--- src/rtl/pipeline_ctrl_if.sv ---
// Handshake bundle between the debug unit / pipeline stages and pipeline_ctrl.
// The slave modport is the controller's view; master is the surrounding pipeline.
interface pipeline_ctrl_if #(
  parameter int CNT_W = 16
);
  logic             dbg_start;
  logic             dbg_step_mode;
  logic             dbg_step;
  logic [4:0]       id_rs;
  logic [4:0]       id_rt;
  logic             id_uses_rt;
  logic             id_branch_taken;
  logic             id_halt;
  logic             ex_mem_read;
  logic [4:0]       ex_rt;

  logic             pipe_en;
  logic             PC_write;
  logic             IF_ID_write;
  logic             IF_ID_flush;
  logic             ID_EX_bubble;
  logic [2:0]       state;
  logic [CNT_W-1:0] cycle_count;
  logic [CNT_W-1:0] stall_count;

  modport master (
    output dbg_start, dbg_step_mode, dbg_step,
    output id_rs, id_rt, id_uses_rt, id_branch_taken, id_halt,
    output ex_mem_read, ex_rt,
    input  pipe_en, PC_write, IF_ID_write, IF_ID_flush, ID_EX_bubble,
    input  state, cycle_count, stall_count
  );

  modport slave (
    input  dbg_start, dbg_step_mode, dbg_step,
    input  id_rs, id_rt, id_uses_rt, id_branch_taken, id_halt,
    input  ex_mem_read, ex_rt,
    output pipe_en, PC_write, IF_ID_write, IF_ID_flush, ID_EX_bubble,
    output state, cycle_count, stall_count
  );
endinterface

--- src/rtl/pipeline_ctrl.sv ---
// Sequencer for the 5-stage DLX pipeline: load-use stalls, branch flushes,
// HALT drain and run/step/halt debug control, plus cycle and stall counters.
module pipeline_ctrl #(
  parameter int CNT_W        = 16,
  parameter int DRAIN_CYCLES = 3
) (
  input  logic            enable,
  input  logic            reset,
  pipeline_ctrl_if.slave  bus
);

  localparam int DRAIN_W = $clog2(DRAIN_CYCLES + 1);

  typedef enum logic [2:0] {
    IDLE   = 3'd0,
    RUN    = 3'd1,
    STEP   = 3'd2,
    DRAIN  = 3'd3,
    HALTED = 3'd4
  } state_t;

  state_t             state_q, state_d;
  logic [DRAIN_W-1:0] drain_cnt, drain_d;
  logic [CNT_W-1:0]   cycle_q, stall_q;

  logic hz_raw;
  logic hz;
  logic halt_go;
  logic pipe_en;
  logic pc_write, if_id_write, if_id_flush, id_ex_bubble;

  assign hz_raw = bus.ex_mem_read && (bus.ex_rt != 5'd0) &&
                  ((bus.ex_rt == bus.id_rs) ||
                   (bus.id_uses_rt && (bus.ex_rt == bus.id_rt)));

  // NOTE: every signal written here gets a default first, so no path leaves
  // a value unassigned and no latch is inferred.
  always_comb begin
    pipe_en      = 1'b0;
    pc_write     = 1'b0;
    if_id_write  = 1'b0;
    if_id_flush  = 1'b0;
    id_ex_bubble = 1'b0;
    state_d      = state_q;
    drain_d      = drain_cnt;

    unique case (state_q)
      RUN:     pipe_en = 1'b1;
      STEP:    pipe_en = bus.dbg_step;
      DRAIN:   pipe_en = 1'b1;
      default: pipe_en = 1'b0;
    endcase

    // Hazard check is meaningless while draining: nothing new is issued.
    hz = pipe_en && (state_q != DRAIN) && hz_raw;

    // HALT retires from ID only on a cycle that actually hands over to DRAIN.
    halt_go = pipe_en && bus.id_halt && !hz &&
              (((state_q == RUN)  && !bus.dbg_step_mode) ||
               ((state_q == STEP) &&  bus.dbg_step_mode));

    if (pipe_en) begin
      if (state_q == DRAIN) begin
        if_id_write  = 1'b1;
        if_id_flush  = 1'b1;
        id_ex_bubble = 1'b1;
      end else if (hz) begin
        id_ex_bubble = 1'b1;
      end else if (halt_go) begin
        if_id_write  = 1'b1;
        if_id_flush  = 1'b1;
      end else begin
        pc_write     = 1'b1;
        if_id_write  = 1'b1;
        if_id_flush  = bus.id_branch_taken;
      end
    end

    unique case (state_q)
      IDLE: begin
        if (bus.dbg_start) state_d = bus.dbg_step_mode ? STEP : RUN;
      end
      RUN, STEP: begin
        if (bus.dbg_step_mode != (state_q == STEP)) begin
          state_d = bus.dbg_step_mode ? STEP : RUN;
        end else if (halt_go) begin
          state_d = DRAIN;
          drain_d = DRAIN_W'(DRAIN_CYCLES);
        end
      end
      DRAIN: begin
        if (drain_cnt == DRAIN_W'(1)) state_d = HALTED;
        else                          drain_d = drain_cnt - DRAIN_W'(1);
      end
      default: state_d = HALTED;
    endcase
  end

  // NOTE: state registers use non-blocking assignments so every flop samples
  // pre-edge values; reset is synchronous, sampled on the clock edge.
  always_ff @(posedge enable) begin
    if (!reset) begin
      state_q   <= IDLE;
      drain_cnt <= '0;
      cycle_q   <= '0;
      stall_q   <= '0;
    end else begin
      state_q   <= state_d;
      drain_cnt <= drain_d;
      if (pipe_en) cycle_q <= cycle_q + CNT_W'(1);
      if (hz)      stall_q <= stall_q + CNT_W'(1);
    end
  end

  assign bus.pipe_en      = pipe_en;
  assign bus.PC_write     = pc_write;
  assign bus.IF_ID_write  = if_id_write;
  assign bus.IF_ID_flush  = if_id_flush;
  assign bus.ID_EX_bubble = id_ex_bubble;
  assign bus.state        = state_q;
  assign bus.cycle_count  = cycle_q;
  assign bus.stall_count  = stall_q;

endmodule

--- src/flat_wrapper.sv ---
// flat-port wrapper written by rule: the top's interface ports become plain ports
module pipeline_ctrl_flat 
#(
  parameter int CNT_W        = 16,
  parameter int DRAIN_CYCLES = 3
)
  (enable, reset, bus_dbg_start, bus_dbg_step_mode, bus_dbg_step, bus_id_rs, bus_id_rt, bus_id_uses_rt, bus_id_branch_taken, bus_id_halt, bus_ex_mem_read, bus_ex_rt, bus_pipe_en, bus_PC_write, bus_IF_ID_write, bus_IF_ID_flush, bus_ID_EX_bubble, bus_state, bus_cycle_count, bus_stall_count);
  pipeline_ctrl_if #(.CNT_W(CNT_W)) bus_i ();
  input  logic enable;
  input  logic reset;
  input wire logic [$bits(bus_i.dbg_start)-1:0] bus_dbg_start;
  input wire logic [$bits(bus_i.dbg_step_mode)-1:0] bus_dbg_step_mode;
  input wire logic [$bits(bus_i.dbg_step)-1:0] bus_dbg_step;
  input wire logic [$bits(bus_i.id_rs)-1:0] bus_id_rs;
  input wire logic [$bits(bus_i.id_rt)-1:0] bus_id_rt;
  input wire logic [$bits(bus_i.id_uses_rt)-1:0] bus_id_uses_rt;
  input wire logic [$bits(bus_i.id_branch_taken)-1:0] bus_id_branch_taken;
  input wire logic [$bits(bus_i.id_halt)-1:0] bus_id_halt;
  input wire logic [$bits(bus_i.ex_mem_read)-1:0] bus_ex_mem_read;
  input wire logic [$bits(bus_i.ex_rt)-1:0] bus_ex_rt;
  output wire logic [$bits(bus_i.pipe_en)-1:0] bus_pipe_en;
  output wire logic [$bits(bus_i.PC_write)-1:0] bus_PC_write;
  output wire logic [$bits(bus_i.IF_ID_write)-1:0] bus_IF_ID_write;
  output wire logic [$bits(bus_i.IF_ID_flush)-1:0] bus_IF_ID_flush;
  output wire logic [$bits(bus_i.ID_EX_bubble)-1:0] bus_ID_EX_bubble;
  output wire logic [$bits(bus_i.state)-1:0] bus_state;
  output wire logic [$bits(bus_i.cycle_count)-1:0] bus_cycle_count;
  output wire logic [$bits(bus_i.stall_count)-1:0] bus_stall_count;
  assign bus_i.dbg_start = bus_dbg_start;
  assign bus_i.dbg_step_mode = bus_dbg_step_mode;
  assign bus_i.dbg_step = bus_dbg_step;
  assign bus_i.id_rs = bus_id_rs;
  assign bus_i.id_rt = bus_id_rt;
  assign bus_i.id_uses_rt = bus_id_uses_rt;
  assign bus_i.id_branch_taken = bus_id_branch_taken;
  assign bus_i.id_halt = bus_id_halt;
  assign bus_i.ex_mem_read = bus_ex_mem_read;
  assign bus_i.ex_rt = bus_ex_rt;
  assign bus_pipe_en = bus_i.pipe_en;
  assign bus_PC_write = bus_i.PC_write;
  assign bus_IF_ID_write = bus_i.IF_ID_write;
  assign bus_IF_ID_flush = bus_i.IF_ID_flush;
  assign bus_ID_EX_bubble = bus_i.ID_EX_bubble;
  assign bus_state = bus_i.state;
  assign bus_cycle_count = bus_i.cycle_count;
  assign bus_stall_count = bus_i.stall_count;
  pipeline_ctrl #(.CNT_W(CNT_W), .DRAIN_CYCLES(DRAIN_CYCLES)) u_core (.enable(enable), .reset(reset), .bus(bus_i));
endmodule
--- config.mk ---
export PLATFORM = ihp-sg13g2
export DESIGN_NAME = pipeline_ctrl_flat
export DESIGN_NICKNAME = d
export VERILOG_FILES = /design/src/rtl/pipeline_ctrl_if.sv /design/src/rtl/pipeline_ctrl.sv /design/src/flat_wrapper.sv
export SDC_FILE = /design/constraint.sdc
export NUM_CORES = 1
export LEC_CHECK = 0
export BUFFER_PORTS_ARGS = -buffer_cell sg13g2_buf_2
export CAP_MARGIN = 20
export CORE_MARGIN = 22
export CORE_UTILIZATION = 40
export CTS_CLUSTER_SIZE = 8
export DETAILED_ROUTE_END_ITERATION = 8
export GPL_TIMING_DRIVEN = 0
export PLACE_DENSITY = 0.7
export REMOVE_ABC_BUFFERS = 1
export SLEW_MARGIN = 10
export SYNTH_ARGS = -nofsm -noshare
export SYNTH_HDL_FRONTEND = slang
export SYNTH_SLANG_ARGS = --single-unit
--- constraint.sdc ---
create_clock -name enable -period 1.8 [get_ports enable]
set_input_delay 0.18 -clock enable [delete_from_list [all_inputs] [get_ports enable]]
set_output_delay 0.18 -clock enable [all_outputs]
set_load 0.005 [all_outputs]
--- ihp-sg13g2_excerpts/config.mk ---
# Some lines of ihp-sg13g2/config.mk
# The design's config.mk overrides what is set with ?=.
export DONT_USE_CELLS += \
sg13g2_lgcp_1 \
sg13g2_sighold \
sg13g2_slgcp_1 \
sg13g2_dfrbp_2
export IO_PLACER_V ?= Metal2
export IO_PLACER_H ?= Metal3
export CORE_MARGIN ?= 17.5
export PLACE_DENSITY ?= 0.65
export MIN_ROUTING_LAYER    ?= Metal2
export MAX_ROUTING_LAYER    ?= Metal5
--- ihp-sg13g2_excerpts/tech.lef ---
# Some lines of ihp-sg13g2/lef/sg13g2_tech.lef
LAYER Metal2
  TYPE ROUTING ;
  DIRECTION VERTICAL ;
  PITCH 0.48 ;
  WIDTH 0.20 ;
END Metal2
LAYER Metal3
  TYPE ROUTING ;
  DIRECTION HORIZONTAL ;
  PITCH 0.42 ;
  WIDTH 0.20 ;
END Metal3
LAYER Metal4
  TYPE ROUTING ;
  DIRECTION VERTICAL ;
  PITCH 0.48 ;
  WIDTH 0.20 ;
END Metal4
LAYER Metal5
  TYPE ROUTING ;
  DIRECTION HORIZONTAL ;
  PITCH 0.42 ;
  WIDTH 0.20 ;
END Metal5
# Some lines of ihp-sg13g2/lef/sg13g2_stdcell.lef
SITE CoreSite
  CLASS CORE ;
  SIZE 0.48 BY 3.78 ;
END CoreSite
--- ihp-sg13g2_excerpts/setRC.tcl ---
# Some lines of ihp-sg13g2/setRC.tcl
# kohm/um and pF/um, for estimates until the routed wires are extracted.
set_layer_rc -layer Metal2 -resistance 2.53519E-03 -capacitance 1.69121E-04
set_layer_rc -layer Metal3 -resistance 1.54329E-03 -capacitance 1.82832E-04
set_layer_rc -layer Metal4 -resistance 6.31424E-04 -capacitance 1.66454E-04
set_layer_rc -layer Metal5 -resistance 6.84051E-04 -capacitance 8.57431E-05
set_wire_rc -signal -resistance 2.07259E-03 -capacitance 1.73072E-04
set_wire_rc -clock -resistance 2.48603E-03 -capacitance 1.44812E-04
--- ihp-sg13g2_excerpts/cells.lib ---
/* Excerpt of the cell library that the flow read, with its values unchanged. It holds, for a
   selection of cell families, the type with the most instances after synthesis of run 1. Some cells
   of the worst setup path after synthesis of run 1 are included. Delay tables are given for some
   arcs of that path, cut to the rows and columns near its slews and loads. Of an arc's conditions,
   only those that set its delay on the path are kept. Further tables are examples, with their first
   few index points only. Other cells, attributes and tables are omitted. */
/* ihp-sg13g2/lib/sg13g2_stdcell_typ_1p20V_25C.lib */
library (sg13g2_stdcell_typ_1p20V_25C) {
  delay_model : table_lookup;
  capacitive_load_unit (1,pf);
  leakage_power_unit : "1pW";
  time_unit : "1ns";
  voltage_unit : "1V";
  nom_temperature : 25;
  nom_voltage : 1.2;
  operating_conditions (sg13g2_stdcell_typ_1p20V_25C) {
    process : 1;
    temperature : 25;
    voltage : 1.2;
  }
  lu_table_template (TIMING_DELAY_7x7ds1) {
    variable_1 : input_net_transition;
    variable_2 : total_output_net_capacitance;
  }
  power_lut_template (passive_POWER_7x1ds1) {
    variable_1 : input_transition_time;
  }
  cell (sg13g2_a21o_2) {
    area : 14.5152;
    pin (X) {
      direction : "output";
      function : "((A1*A2)+B1)";
      max_capacitance : 0.6;
      timing () {
        related_pin : "A1";
        timing_sense : positive_unate;
        timing_type : combinational;
        when : "!B1";
        cell_rise (TIMING_DELAY_7x7ds1) {
          index_1 ("0.0966, 0.174");
          index_2 ("0.001, 0.0468");
          values ( \
            "0.124011, 0.201969", \
            "0.15128, 0.230672" \
          );
        }
      }
    }
    pin (A1) {
      direction : "input";
      capacitance : 0.00289873;
      rise_capacitance : 0.00286464;
      fall_capacitance : 0.00293283;
    }
    pin (A2) {
      direction : "input";
      capacitance : 0.00289238;
      rise_capacitance : 0.00291945;
      fall_capacitance : 0.00286531;
    }
    pin (B1) {
      direction : "input";
      capacitance : 0.00274853;
      rise_capacitance : 0.00279527;
      fall_capacitance : 0.00270179;
    }
  }
  cell (sg13g2_a21oi_1) {
    area : 9.072;
    cell_leakage_power : 114.477;
    pin (Y) {
      direction : "output";
      function : "!((A1*A2)+B1)";
      max_capacitance : 0.3;
    }
    pin (A1) {
      direction : "input";
      capacitance : 0.00301392;
      rise_capacitance : 0.00298592;
      fall_capacitance : 0.00304192;
    }
    pin (A2) {
      direction : "input";
      capacitance : 0.00304949;
      rise_capacitance : 0.00309582;
      fall_capacitance : 0.00300316;
    }
    pin (B1) {
      direction : "input";
      capacitance : 0.00287829;
      rise_capacitance : 0.0029488;
      fall_capacitance : 0.00280779;
    }
  }
  cell (sg13g2_dfrbpq_1) {
    area : 48.9888;
    cell_leakage_power : 510.516;
    pin (Q) {
      direction : "output";
      function : "IQ";
      max_capacitance : 0.3;
      timing () {
        related_pin : "CLK";
        timing_sense : non_unate;
        timing_type : rising_edge;
        cell_rise (TIMING_DELAY_7x7ds1) {
          index_1 ("0.0186, 0.0966, 0.174");
          index_2 ("0.0234, 0.039, 0.0648");
          values ( \
            "0.221556, 0.264872, 0.336742", \
            "0.259702, 0.303134, 0.374646", \
            "0.28525, 0.328671, 0.400172" \
          );
        }
      }
    }
    pin (CLK) {
      direction : "input";
      capacitance : 0.00276968;
      rise_capacitance : 0.00296935;
      fall_capacitance : 0.00253673;
      internal_power () {
        rise_power (passive_POWER_7x1ds1) {
          index_1 ("0.0186, 0.0966");
          values ( \
            "0.0110468, 0.0106605" \
          );
        }
      }
    }
    pin (D) {
      direction : "input";
      capacitance : 0.00141962;
      rise_capacitance : 0.00140953;
      fall_capacitance : 0.00142972;
    }
    pin (RESET_B) {
      direction : "input";
      capacitance : 0.00508666;
      rise_capacitance : 0.00509659;
      fall_capacitance : 0.00507838;
    }
    ff (IQ,IQN) {
      clear : "RESET_B'";
      clocked_on : "CLK";
      next_state : "D";
    }
  }
  cell (sg13g2_nand2_1) {
    area : 7.2576;
    cell_leakage_power : 81.2456;
    pin (Y) {
      direction : "output";
      function : "!(A*B)";
      max_capacitance : 0.3;
    }
    pin (A) {
      direction : "input";
      capacitance : 0.00288593;
      rise_capacitance : 0.00292764;
      fall_capacitance : 0.00284422;
    }
    pin (B) {
      direction : "input";
      capacitance : 0.00297812;
      rise_capacitance : 0.00309603;
      fall_capacitance : 0.0028602;
    }
  }
  cell (sg13g2_nand4_1) {
    area : 10.8864;
    pin (Y) {
      direction : "output";
      function : "!(A*B*C*D)";
      max_capacitance : 0.3;
      timing () {
        related_pin : "D";
        timing_sense : negative_unate;
        timing_type : combinational;
        cell_fall (TIMING_DELAY_7x7ds1) {
          index_1 ("0.0966, 0.174, 0.3294, 0.6408");
          index_2 ("0.001, 0.0234");
          values ( \
            "0.108794, 0.289985", \
            "0.1265, 0.313436", \
            "0.15249, 0.354015", \
            "0.187634, 0.422377" \
          );
        }
      }
    }
    pin (A) {
      direction : "input";
      capacitance : 0.00287103;
      rise_capacitance : 0.00290247;
      fall_capacitance : 0.00283958;
    }
    pin (B) {
      direction : "input";
      capacitance : 0.00301034;
      rise_capacitance : 0.00310698;
      fall_capacitance : 0.00291369;
    }
    pin (C) {
      direction : "input";
      capacitance : 0.00302907;
      rise_capacitance : 0.00313842;
      fall_capacitance : 0.00291972;
    }
    pin (D) {
      direction : "input";
      capacitance : 0.00299934;
      rise_capacitance : 0.00312127;
      fall_capacitance : 0.00287742;
    }
  }
  cell (sg13g2_nor2_1) {
    area : 7.2576;
    cell_leakage_power : 82.9235;
    pin (Y) {
      direction : "output";
      function : "!(A+B)";
      max_capacitance : 0.3;
    }
    pin (A) {
      direction : "input";
      capacitance : 0.00304068;
      rise_capacitance : 0.00301218;
      fall_capacitance : 0.00306918;
    }
    pin (B) {
      direction : "input";
      capacitance : 0.00291906;
      rise_capacitance : 0.00299277;
      fall_capacitance : 0.00284534;
    }
  }
  cell (sg13g2_nor4_2) {
    area : 21.7728;
    pin (Y) {
      direction : "output";
      function : "!(A+B+C+D)";
      max_capacitance : 0.6;
      timing () {
        related_pin : "B";
        timing_sense : negative_unate;
        timing_type : combinational;
        cell_rise (TIMING_DELAY_7x7ds1) {
          index_1 ("0.174, 0.3294");
          index_2 ("0.001, 0.0468");
          values ( \
            "0.148284, 0.429142", \
            "0.171035, 0.469407" \
          );
        }
      }
    }
    pin (A) {
      direction : "input";
      capacitance : 0.00575888;
      rise_capacitance : 0.00569235;
      fall_capacitance : 0.0058254;
    }
    pin (B) {
      direction : "input";
      capacitance : 0.00571716;
      rise_capacitance : 0.00569981;
      fall_capacitance : 0.0057345;
    }
    pin (C) {
      direction : "input";
      capacitance : 0.00567206;
      rise_capacitance : 0.00570015;
      fall_capacitance : 0.00564397;
    }
    pin (D) {
      direction : "input";
      capacitance : 0.00553397;
      rise_capacitance : 0.00571868;
      fall_capacitance : 0.00534926;
    }
  }
  cell (sg13g2_xor2_1) {
    area : 14.5152;
    cell_leakage_power : 184.817;
    pin (X) {
      direction : "output";
      function : "(A^B)";
      max_capacitance : 0.3;
      timing () {
        related_pin : "B";
        timing_sense : positive_unate;
        timing_type : combinational;
        when : "!A";
        cell_fall (TIMING_DELAY_7x7ds1) {
          index_1 ("0.0966, 0.174");
          index_2 ("0.001, 0.0234, 0.039");
          values ( \
            "0.112178, 0.174534, 0.210026", \
            "0.133433, 0.197358, 0.233275" \
          );
        }
      }
    }
    pin (A) {
      direction : "input";
      capacitance : 0.00574527;
      rise_capacitance : 0.00581365;
      fall_capacitance : 0.00567688;
    }
    pin (B) {
      direction : "input";
      capacitance : 0.00513561;
      rise_capacitance : 0.00521677;
      fall_capacitance : 0.00505445;
    }
  }
}
; Cells and area after synthesis of run 1, for the excerpt's cell types
[synth_cell_usage]
columns = cell_type, count, total_area_um2
row1 = dfrbpq_1, 37, 1812.6
row2 = nor2_1, 34, 246.8
row3 = xor2_1, 20, 290.3
row4 = nand2_1, 17, 123.4
row5 = a21oi_1, 12, 108.9
row6 = nand4_1, 7, 76.2
row7 = nor4_2, 2, 43.5
row8 = a21o_2, 1, 14.5
row9 = types not in the excerpt (21), 105, 1059.5
row10 = all cells, 235, 3775.7

; Cell delays on the worst setup path before layout of run 1
; OpenSTA, ideal clock, no wires.
[synth_path_start]
kind = reg2reg
launch_clk_at_ns = 0.0000
[synth_arcs]
columns = cell_type, pins, edges, input_transition_ns, load_cap_pF, arc_delay_ns
row1 = dfrbpq_1, CLK->Q, rise->rise, 0.0000, 0.0275, 0.2237
row2 = a21o_2, A1->X, rise->rise, 0.1194, 0.0094, 0.1463
row3 = nand4_1, C->Y, rise->fall, 0.0398, 0.0167, 0.2115
row4 = nor4_2, B->Y, fall->rise, 0.2161, 0.0175, 0.2575
row5 = nand4_1, D->Y, rise->fall, 0.2164, 0.0050, 0.1682
row6 = xor2_1, B->X, fall->fall, 0.1043, 0.0028, 0.1194
row7 = nor2_1, B->Y, fall->rise, 0.0531, 0.0014, 0.0481
[synth_capture]
arrival_ns = 1.1747
t_required_ns = 1.6778
setup_slack_ns = 0.5031

==> impl_metrics.py, run 1 <==
metrics = {
    "global_route": {
        "grtUsageTotal": 0.0561,
        "grt_pass1_vias": 1877,
        "antenna_found_initial": 0,
        "overflow": 0,
        "grt_max_degree": 9,
        "grt_pass1_wl_um": 12200,
    },
    "synth": {
        "synth_most_common_cell": "dfrbpq_1",
        "ys_seq_elements": 37,
        "netlist_instances": 235,
        "synth_warnings": 1,
        "synth_top_cells_by_count": "dfrbpq_1 (37), nor2_1 (34), xor2_1 (20)",
        "synthTopCellsByArea": "dfrbpq_1 (48%), xor2_1 (7.7%), xnor2_1 (7.3%)",
        "ys.flop_type": "dfrbpq_1",
        "syn-cell-area_um2": 3780,
        "synth_area_leader_cell": "dfrbpq_1",
        "avgSynthCellArea_um2": 16.1,
        "synth_top_area_share": 0.480,
        "seq_area_frac_synth": 0.480,
        "yosysUniqueCellTypes": 29,
    },
    "final_layout": {
        "regArea_um2": 1810,
        "drive_gt1_frac": 0.224,
        "multi_input_area_um2": 1840,
        "n_antenna_cell": 0,
        "fillers": 550,
        "fin_nets": 375,
        "area_growth_pct": 27.3,
    },
    "timing": {
        "setup_viol": 0,
        "slew_headroom": 0.883,
        "tightest_slew_ns": 0.293,
        "fin_crit_ns": 1.59,
        "finalHoldViolCount": 0,
        "slew_violations": 0,
        "finalClockSkew_ns": 0.00611,
        "fmax_mhz": 627,
        "drv_fanout": 0,
        "rsz0062_at_grt": "no",
        "setup_tns_ns": 0,
        "fin_crit_sh": 0.886,
    },
    "floorplanning": {
        "fp.dieW_um": 141,
        "fp.dieH_um": 141,
        "initial_core_util": 0.412,
        "num_io_pins": 64,
        "die_area_um2": 19900,
        "num_rows": 25,
        "tap_cells": 0,
        "coreArea_um2": 9160,
    },
    "critical_path": {
        "crit_arrival_ns": 1.70,
        "rr_worst_depth": 7,
        "critPathCaptureType": "register",
        "critPathLaunchType": "register",
        "path_class": "reg -> reg",
        "path_max_fanout": 8,
        "cp.required_ns": 1.91,
    },
    "route": {
        "drtAntennaViolNets": 0,
        "vias_per_cell": 5.17,
        "drtIter0Drc": 106,
        "route.detailed.drc": 0,
        "drt-total-wl_um": 7900,
        "wl_per_cell_um": 22.4,
        "num_vias": 1821,
        "drtPass1Iterations": 4,
    },
    "worst_hold_path": {
        "hold_path.class": "in -> reg",
        "min_path_cells": 3,
    },
    "power_and_ir_drop": {
        "power_density_nw_per_um2": 363,
        "p_leak_nw": 288,
        "totalPowerFinal_mw": 1.75,
        "vdd_drop_max_mv": 3.23,
    },
    "clock_tree": {
        "root_buffer": "buf_4",
        "cts_tree": "done",
        "clk_pin_slew_worst_paths_ns": 0.04,
        "cts_buffers": 9,
        "clk_latency_ns": 0.23,
        "clock_sinks": 37,
        "ctsLongestPathBuffers": 2,
        "cts-hold-fix-buffers": 0,
        "cts_max_level": 3,
    },
    "placed_design": {
        "dpl.hpwl_um": 6340,
        "port_buffers": 63,
        "finalWeightedCongestion": 0.493,
    },
    "run": {
        "max_cap_violations": 0,
    },
    "outcome": {
        "status": "completed",
    },
}
-- routing by layer --
layer	vias up	wire (um)	track usage	share of wire
Metal1	1017	-	-	-
Metal2	791	4830	0.157	0.61
Metal3	13	3040	0.0774	0.38
Metal4	0	31	0	0.0039
Metal5	-	0	0	0
-- cell usage in the layout (no fill, tap or decap), types with 4 or more instances in the layout --
master,instances
buf_2,63
dfrbpq_1,37
tiehi,37
nor2_1,34
xor2_1,20
xnor2_1,19
nand2_1,16
inv_1,14
nor4_1,12
nand3_1,12
a21oi_1,12
buf_1,12
buf_4,10
and2_1,7
o21ai_1,7
nand4_1,7
nor3_1,5
nand2b_1,5
or2_1,5
nor2b_1,4
-- power by group --
group | internal [mW] | switching (mW)
clock network | 0.188 | 0.189
registers | 1.14 | 0.0171
logic | 0.0938 | 0.114
-- stage by stage --
step / instance area (um^2) / hold slack, ns / instances / utilization / setup slack [ns]
after floorplan: 3980 / 0.265 / 264 / - / 0.415
after global placement: 4560 / 0.301 / 327 / 0.497 / 0.0542
after detailed placement: 4630 / 0.316 / 337 / 0.505 / 0.162
after CTS: 4780 / 0.138 / 349 / 0.522 / 0.00139
after global routing: 4810 / 0.129 / 352 / 0.525 / 0.0563
final: 4810 / 0.148 / 352 / 0.525 / 0.206
-- worst max-delay path: stages, from the launching register on --
cell and delay, ns:
dfrbpq_1 0.19, buf_1 0.15, a21o_2 0.16, nand4_1 0.26
nor4_2 0.33, nand4_1 0.20, xor2_1 0.13, nor2_1 0.06
-- layout make-up --
| type | count | area share |
|---|---|---|
| timing repair buffer | 76 | 0.140 |
| clock buffer | 9 | 0.0272 |
| tie | 37 | 0.0558 |
| clock inverter | 3 | 0.00340 |
| multi-input combinational | 178 | 0.383 |
| sequential | 37 | 0.377 |
| inverter | 12 | 0.0140 |
-- sequential cells by signal, indices dropped and copies added (netlist names) --
register / count
u_core.bus.stall_count: 16
u_core.drain_cnt: 2
u_core.bus.cycle_count: 16
u_core.bus.state: 3
-- timing repair --
| item | in CTS | in global routing |
|---|---|---|
| endpoints found under the hold margin | 0 | 0 |
| gates resized for setup | 1 | 0 |
| setup buffers | 0 | 4 |
| cloned | 0 | 0 |
| setup endpoints to repair | 2 | 4 |
| pin swaps | 0 | 2 |
-- worst paths after layout --
check | start | slack (ns) | to
min reg2reg | u_core.drain_cnt[0] | 0.33 | u_core.drain_cnt[0]
min | bus_id_halt | 0.15 | u_core.bus.state[0]
max reg2reg | u_core.bus.state[1] | 0.21 | u_core.bus.cycle_count[15]
max | u_core.bus.state[1] | 0.21 | u_core.bus.cycle_count[15]
-- kinds of logic after synthesis --
| logic type | share of synthesized area |
|---|---|
| compound gates | 0.0552 |
| other cells | 0.00192 |
| simple gates | 0.281 |
| xor+xnor | 0.150 |
| flops | 0.480 |
| buf+inv | 0.0317 |
Power figures use the tool's default switching activity.
==> run 2, diff against run 1 <==
Settings changed: CORE_UTILIZATION 40 to 50, GPL_TIMING_DRIVEN 0 to default, PLACE_DENSITY 0.7 to 0.83.
==> run 2 against run 1 <==
Net effect: first-iteration DRC count fell by 29%; sequential cell count stayed put; utilization is 14 points higher; fmax increased by 3.3%; largest cell class unchanged.
==> impl_metrics.py, run 2 (synthesized netlist as in run 1, its figures left out) <==
metrics = {
    "route": {
        "drtPass1Iterations": 4,
        "drtAntennaViolNets": 0,
        "num_vias": 1830,
        "drt-total-wl_um": 7220,
        "vias_per_cell": 5.23,
        "drtIter0Drc": 75,
        "wl_per_cell_um": 20.6,
        "route.detailed.drc": 0,
    },
    "timing": {
        "finalClockSkew_ns": 0.00363,
        "slew_headroom": 0.862,
        "fmax_mhz": 648,
        "tightest_slew_ns": 0.346,
        "fin_crit_sh": 0.857,
        "rsz0062_at_grt": "no",
        "setup_viol": 0,
        "drv_fanout": 0,
        "slew_violations": 0,
        "finalHoldViolCount": 0,
        "fin_crit_ns": 1.54,
        "worst_slack_ns": 0.257,
        "setup_tns_ns": 0,
    },
    "critical_path": {
        "critPathCaptureType": "output port",
        "reg2reg_slack_ns": 0.38,
        "rr_worst_depth": 7,
        "rr_startpoint": "u_core.bus.state[0]",
        "cp.required_ns": 1.62,
        "crit_start": "u_core.bus.state[1]",
        "path_class": "reg -> out",
        "reg2reg_to": "u_core.bus.stall_count[15]",
        "critPathLaunchType": "register",
        "crit_arrival_ns": 1.36,
        "crit_end": "bus_ID_EX_bubble",
        "path_max_fanout": 8,
    },
    "outcome": {
        "status": "completed",
    },
    "clock_tree": {
        "cts_buffers": 9,
        "cts-hold-fix-buffers": 0,
        "ctsLongestPathBuffers": 2,
        "root_buffer": "buf_4",
        "cts_resized": 0,
        "cts_max_level": 3,
        "clk_latency_ns": 0.22,
        "cts_setup_buffers": 0,
        "cts_tree": "done",
        "clk_pin_slew_worst_paths_ns": 0.04,
        "clock_sinks": 37,
    },
    "global_route": {
        "metal2_usage": 0.167,
        "grtUsageTotal": 0.0608,
        "grt_pass1_wl_um": 11600,
        "grt_pass1_vias": 1828,
        "grt-busiest-layer": "Metal2",
        "grtUsagemetal3": 0.0861,
        "gr-usage-metal4": 0,
        "overflow": 0,
        "grt_max_degree": 9,
        "antenna_found_initial": 0,
    },
    "final_layout": {
        "multi_input_area_um2": 1840,
        "area_growth_pct": 26.7,
        "final_util": 0.666,
        "regArea_um2": 1810,
        "layout_commonest_cell": "buf_2",
        "n_antenna_cell": 0,
        "drive_gt1_frac": 0.220,
        "fillers": 389,
        "fin_nets": 373,
        "final_area_um2": 4780,
        "most-common-layout-cells": "buf_2 (63), dfrbpq_1 (37), tiehi (37)",
    },
    "floorplanning": {
        "die_area_um2": 17100,
        "tap_cells": 0,
        "num_rows": 22,
        "num_io_pins": 64,
        "initial_core_util": 0.526,
        "fp.dieW_um": 131,
        "coreArea_um2": 7190,
        "fp.dieH_um": 131,
    },
    "power_and_ir_drop": {
        "p_leak_nw": 166,
        "vdd_drop_max_mv": 1.76,
        "power_density_nw_per_um2": 363,
    },
    "placed_design": {
        "postPlaceCellArea_um2": 4640,
        "port_buffers": 63,
        "finalWeightedCongestion": 0.508,
        "dpl.hpwl_um": 5910,
        "post-place-ws_ns": 0.322,
    },
    "run": {
        "max_cap_violations": 0,
    },
    "worst_hold_path": {
        "hold_path.class": "in -> reg",
    },
}
[run 2: cell types whose count changed in the layout (fill, tap and decap cells not counted)]
cell	before	now
buf_1	12	11
nand2_2	1	0
nand2_1	16	17
buf_4	10	9
[run 2: metrics by stage]
| stage | hold slack, ns | power, mW | instances |
|---|---|---|---|
| 2_1_floorplan | 0.265 | 1.28 | 264 |
| 3_3_place_gp | 0.305 | 1.37 | 338 |
| 3_5_place_dp | 0.315 | 1.37 | 338 |
| 4_1_cts | 0.142 | 1.75 | 350 |
| 5_1_grt | 0.148 | 1.81 | 350 |
| 6_report | 0.154 | 1.74 | 350 |
[run 2: final cells by class]
class                           count  share of cell area
Tie cell                           37              0.0561
Clock buffer                        9              0.0273
Multi-Input combinational cell    178               0.384
Timing Repair Buffer               74               0.136
Inverter                           12              0.0140
Sequential cell                    37               0.379
Clock inverter                      3             0.00341
[run 2: layer usage]
metal / up-vias / wire length [um]
Metal3: 16 / 2990
Metal5: - / 0
Metal2: 796 / 4150
Metal4: 0 / 82
Metal1: 1018 / -
[run 2: worst min path at each step]
stage                               startpoint                    endpoint  cells after the start
finish                                   reset   u_core.bus.cycle_count[1]                      2
global route                             reset   u_core.bus.cycle_count[9]                      2
CTS                                      reset         u_core.drain_cnt[0]                      3
detailed placement  u_core.bus.stall_count[15]  u_core.bus.stall_count[15]                      2
global placement    u_core.bus.stall_count[15]  u_core.bus.stall_count[15]                      2
floorplan                                reset         u_core.bus.state[0]                      2
[run 2: power breakdown]
group	switching [mW]	internal (mW)	total [mW]
sequential	0.0166	1.14	1.16
combinational	0.107	0.0917	0.199
clock	0.188	0.188	0.376
[run 2: worst max-delay path: stages (launching register included)]
cell and delay [ns]:
dfrbpq_1 0.18, buf_1 0.14, and2_1 0.15, nand2_1 0.09, nand3_1 0.07, buf_1 0.17
or3_1 0.17, nand2_1 0.07, buf_2 0.09
==> run 3, diff against run 2 <==
Settings changed: CORE_MARGIN 22 to default.
==> run 3 against run 2 <==
Net effect: clock-buffer cell count is the same; combinational power barely moved; clock power is 1% lower; via count shrank 0.98%; first-iteration DRC count grew 2.7%; clock skew is 0.0013 ns higher; register-to-register slack got worse by 0.03 ns; cell area about the same; sequential share of layout area barely moved; critical path type unchanged; critical endpoint is now bus_PC_write.
==> impl_metrics.py, run 3 (synthesized netlist as in run 1, its figures left out) <==
metrics = {
    "global_route": {
        "grt_pass1_vias": 1932,
        "overflow": 0,
        "grtUsageTotal": 0.0704,
        "grt-busiest-layer": "Metal2",
        "gr-usage-metal4": 0,
        "antenna_found_initial": 0,
        "metal2_usage": 0.193,
        "grt_max_degree": 9,
        "grt_pass1_wl_um": 11600,
        "grtUsagemetal3": 0.0998,
    },
    "floorplanning": {
        "fp.dieH_um": 122,
        "num_rows": 22,
        "initial_core_util": 0.526,
        "coreArea_um2": 7190,
        "die_area_um2": 14900,
        "tap_cells": 0,
        "num_io_pins": 64,
        "fp.dieW_um": 122,
    },
    "timing": {
        "fmax_mhz": 646,
        "fin_crit_sh": 0.860,
        "slew_headroom": 0.871,
        "slew_violations": 0,
        "fin_crit_ns": 1.55,
        "finalHoldViolCount": 0,
        "rsz0062_at_grt": "no",
        "setup_viol": 0,
        "drv_fanout": 0,
        "tightest_slew_ns": 0.323,
        "setup_tns_ns": 0,
        "finalClockSkew_ns": 0.00495,
    },
    "final_layout": {
        "n_antenna_cell": 0,
        "most-common-layout-cells": "buf_2 (64), dfrbpq_1 (37), tiehi (37)",
        "area_growth_pct": 26.7,
        "final_area_um2": 4780,
        "fin_nets": 372,
        "drive_gt1_frac": 0.226,
        "layout_commonest_cell": "buf_2",
        "final_util": 0.666,
    },
    "route": {
        "vias_per_cell": 5.19,
        "drtPass1Iterations": 4,
        "num_vias": 1812,
        "drt-total-wl_um": 7100,
        "drtAntennaViolNets": 0,
        "drtIter0Drc": 77,
        "route.detailed.drc": 0,
        "wl_per_cell_um": 20.4,
    },
    "clock_tree": {
        "cts_buffers": 9,
        "clk_latency_ns": 0.22,
        "clk_pin_slew_worst_paths_ns": 0.04,
        "cts_tree": "done",
        "ctsLongestPathBuffers": 2,
        "cts_max_level": 3,
        "cts-hold-fix-buffers": 0,
        "cts_setup_buffers": 0,
        "root_buffer": "buf_4",
        "clock_sinks": 37,
        "cts_resized": 0,
    },
    "critical_path": {
        "max_stage_delay_ns": 0.24,
        "crit_arrival_ns": 1.37,
        "cp.required_ns": 1.62,
        "critPathCaptureType": "output port",
        "crit_slowest_cell": "dfrbpq_1",
        "path_class": "reg -> out",
        "critPathLaunchType": "register",
        "path_max_fanout": 8,
        "cp_common_cell": "nand2_1",
        "path_cells": "and2_1 > nand2_1 > nand3_1 > or2_1 > nand2_1 > inv_1 > and3_1 > buf_2",
    },
    "power_and_ir_drop": {
        "p_leak_nw": 172,
        "p_sw_mw": 0.307,
        "p_comb_frac": 0.115,
        "power.share.switching": 0.177,
        "p_seq_frac": 0.671,
        "internal_power_mw": 1.42,
        "vdd_drop_max_mv": 2.86,
        "p_clk_frac": 0.215,
        "power_density_nw_per_um2": 362,
    },
    "placed_design": {
        "port_buffers": 63,
        "finalWeightedCongestion": 0.485,
        "dpl.hpwl_um": 5820,
        "postPlaceCellArea_um2": 4640,
    },
    "outcome": {
        "status": "completed",
    },
    "run": {
        "max_cap_violations": 0,
    },
    "worst_hold_path": {
        "hold_path.class": "in -> reg",
    },
}
run 3: changes by cell type in the layout (fill, tap and decap cells not counted), sizes merged:
cell / previous run / this run
buf: 83 / 82
run 3: worst paths after layout:
kind,start,to,slack (ns),depth (start not counted)
setup reg to reg,u_core.bus.state[0],u_core.bus.cycle_count[15],0.35,6
hold / removal,reset,u_core.bus.cycle_count[1],0.16,2
hold reg to reg,u_core.bus.stall_count[15],u_core.bus.stall_count[15],0.33,2
setup / recovery,u_core.bus.state[0],bus_PC_write,0.25,8
run 3: area by class of cell:
class	count	area [um^2]
Clock buffer	9	131
Sequential cell	37	1810
Tie cell	37	269
Multi-Input combinational cell	178	1840
Clock inverter	3	16.3
Timing Repair Buffer	73	653
Fill cell	364	2400
Inverter	12	67.1
run 3: metrics by stage:
step                power (mW)  hold WS [ns]  std cells  setup slack, ns
floorplan                 1.28         0.265        264            0.415
global placement          1.37         0.307        337            0.362
detailed placement        1.37         0.320        337            0.345
CTS                       1.75         0.143        349            0.243
global route              1.81         0.153        349            0.108
finish                    1.73         0.157        349            0.252
run 3: layer usage:
| metal | wire length [um] | up-vias |
|---|---|---|
| Metal2 | 4130 | 782 |
| Metal4 | 153 | 0 |
| Metal3 | 2820 | 21 |
| Metal1 | - | 1009 |
| Metal5 | 0 | - |
run 3: worst max-delay path: cells and delay by family, from the launching register on:
kind	cells	cell delay, ns
buffers and inverters	2	0.11
and+or+nand+nor	6	0.80
DFF	1	0.24
run 3: power by group through the flow:
stage | logic [mW] | registers, mW | clock network [mW]
5_1_grt | 0.224 | 1.16 | 0.421
2_1_floorplan | 0.109 | 1.18 | 0
3_3_place_gp | 0.194 | 1.17 | 0
3_5_place_dp | 0.198 | 1.18 | 0
4_1_cts | 0.199 | 1.16 | 0.388
6_report | 0.199 | 1.16 | 0.372
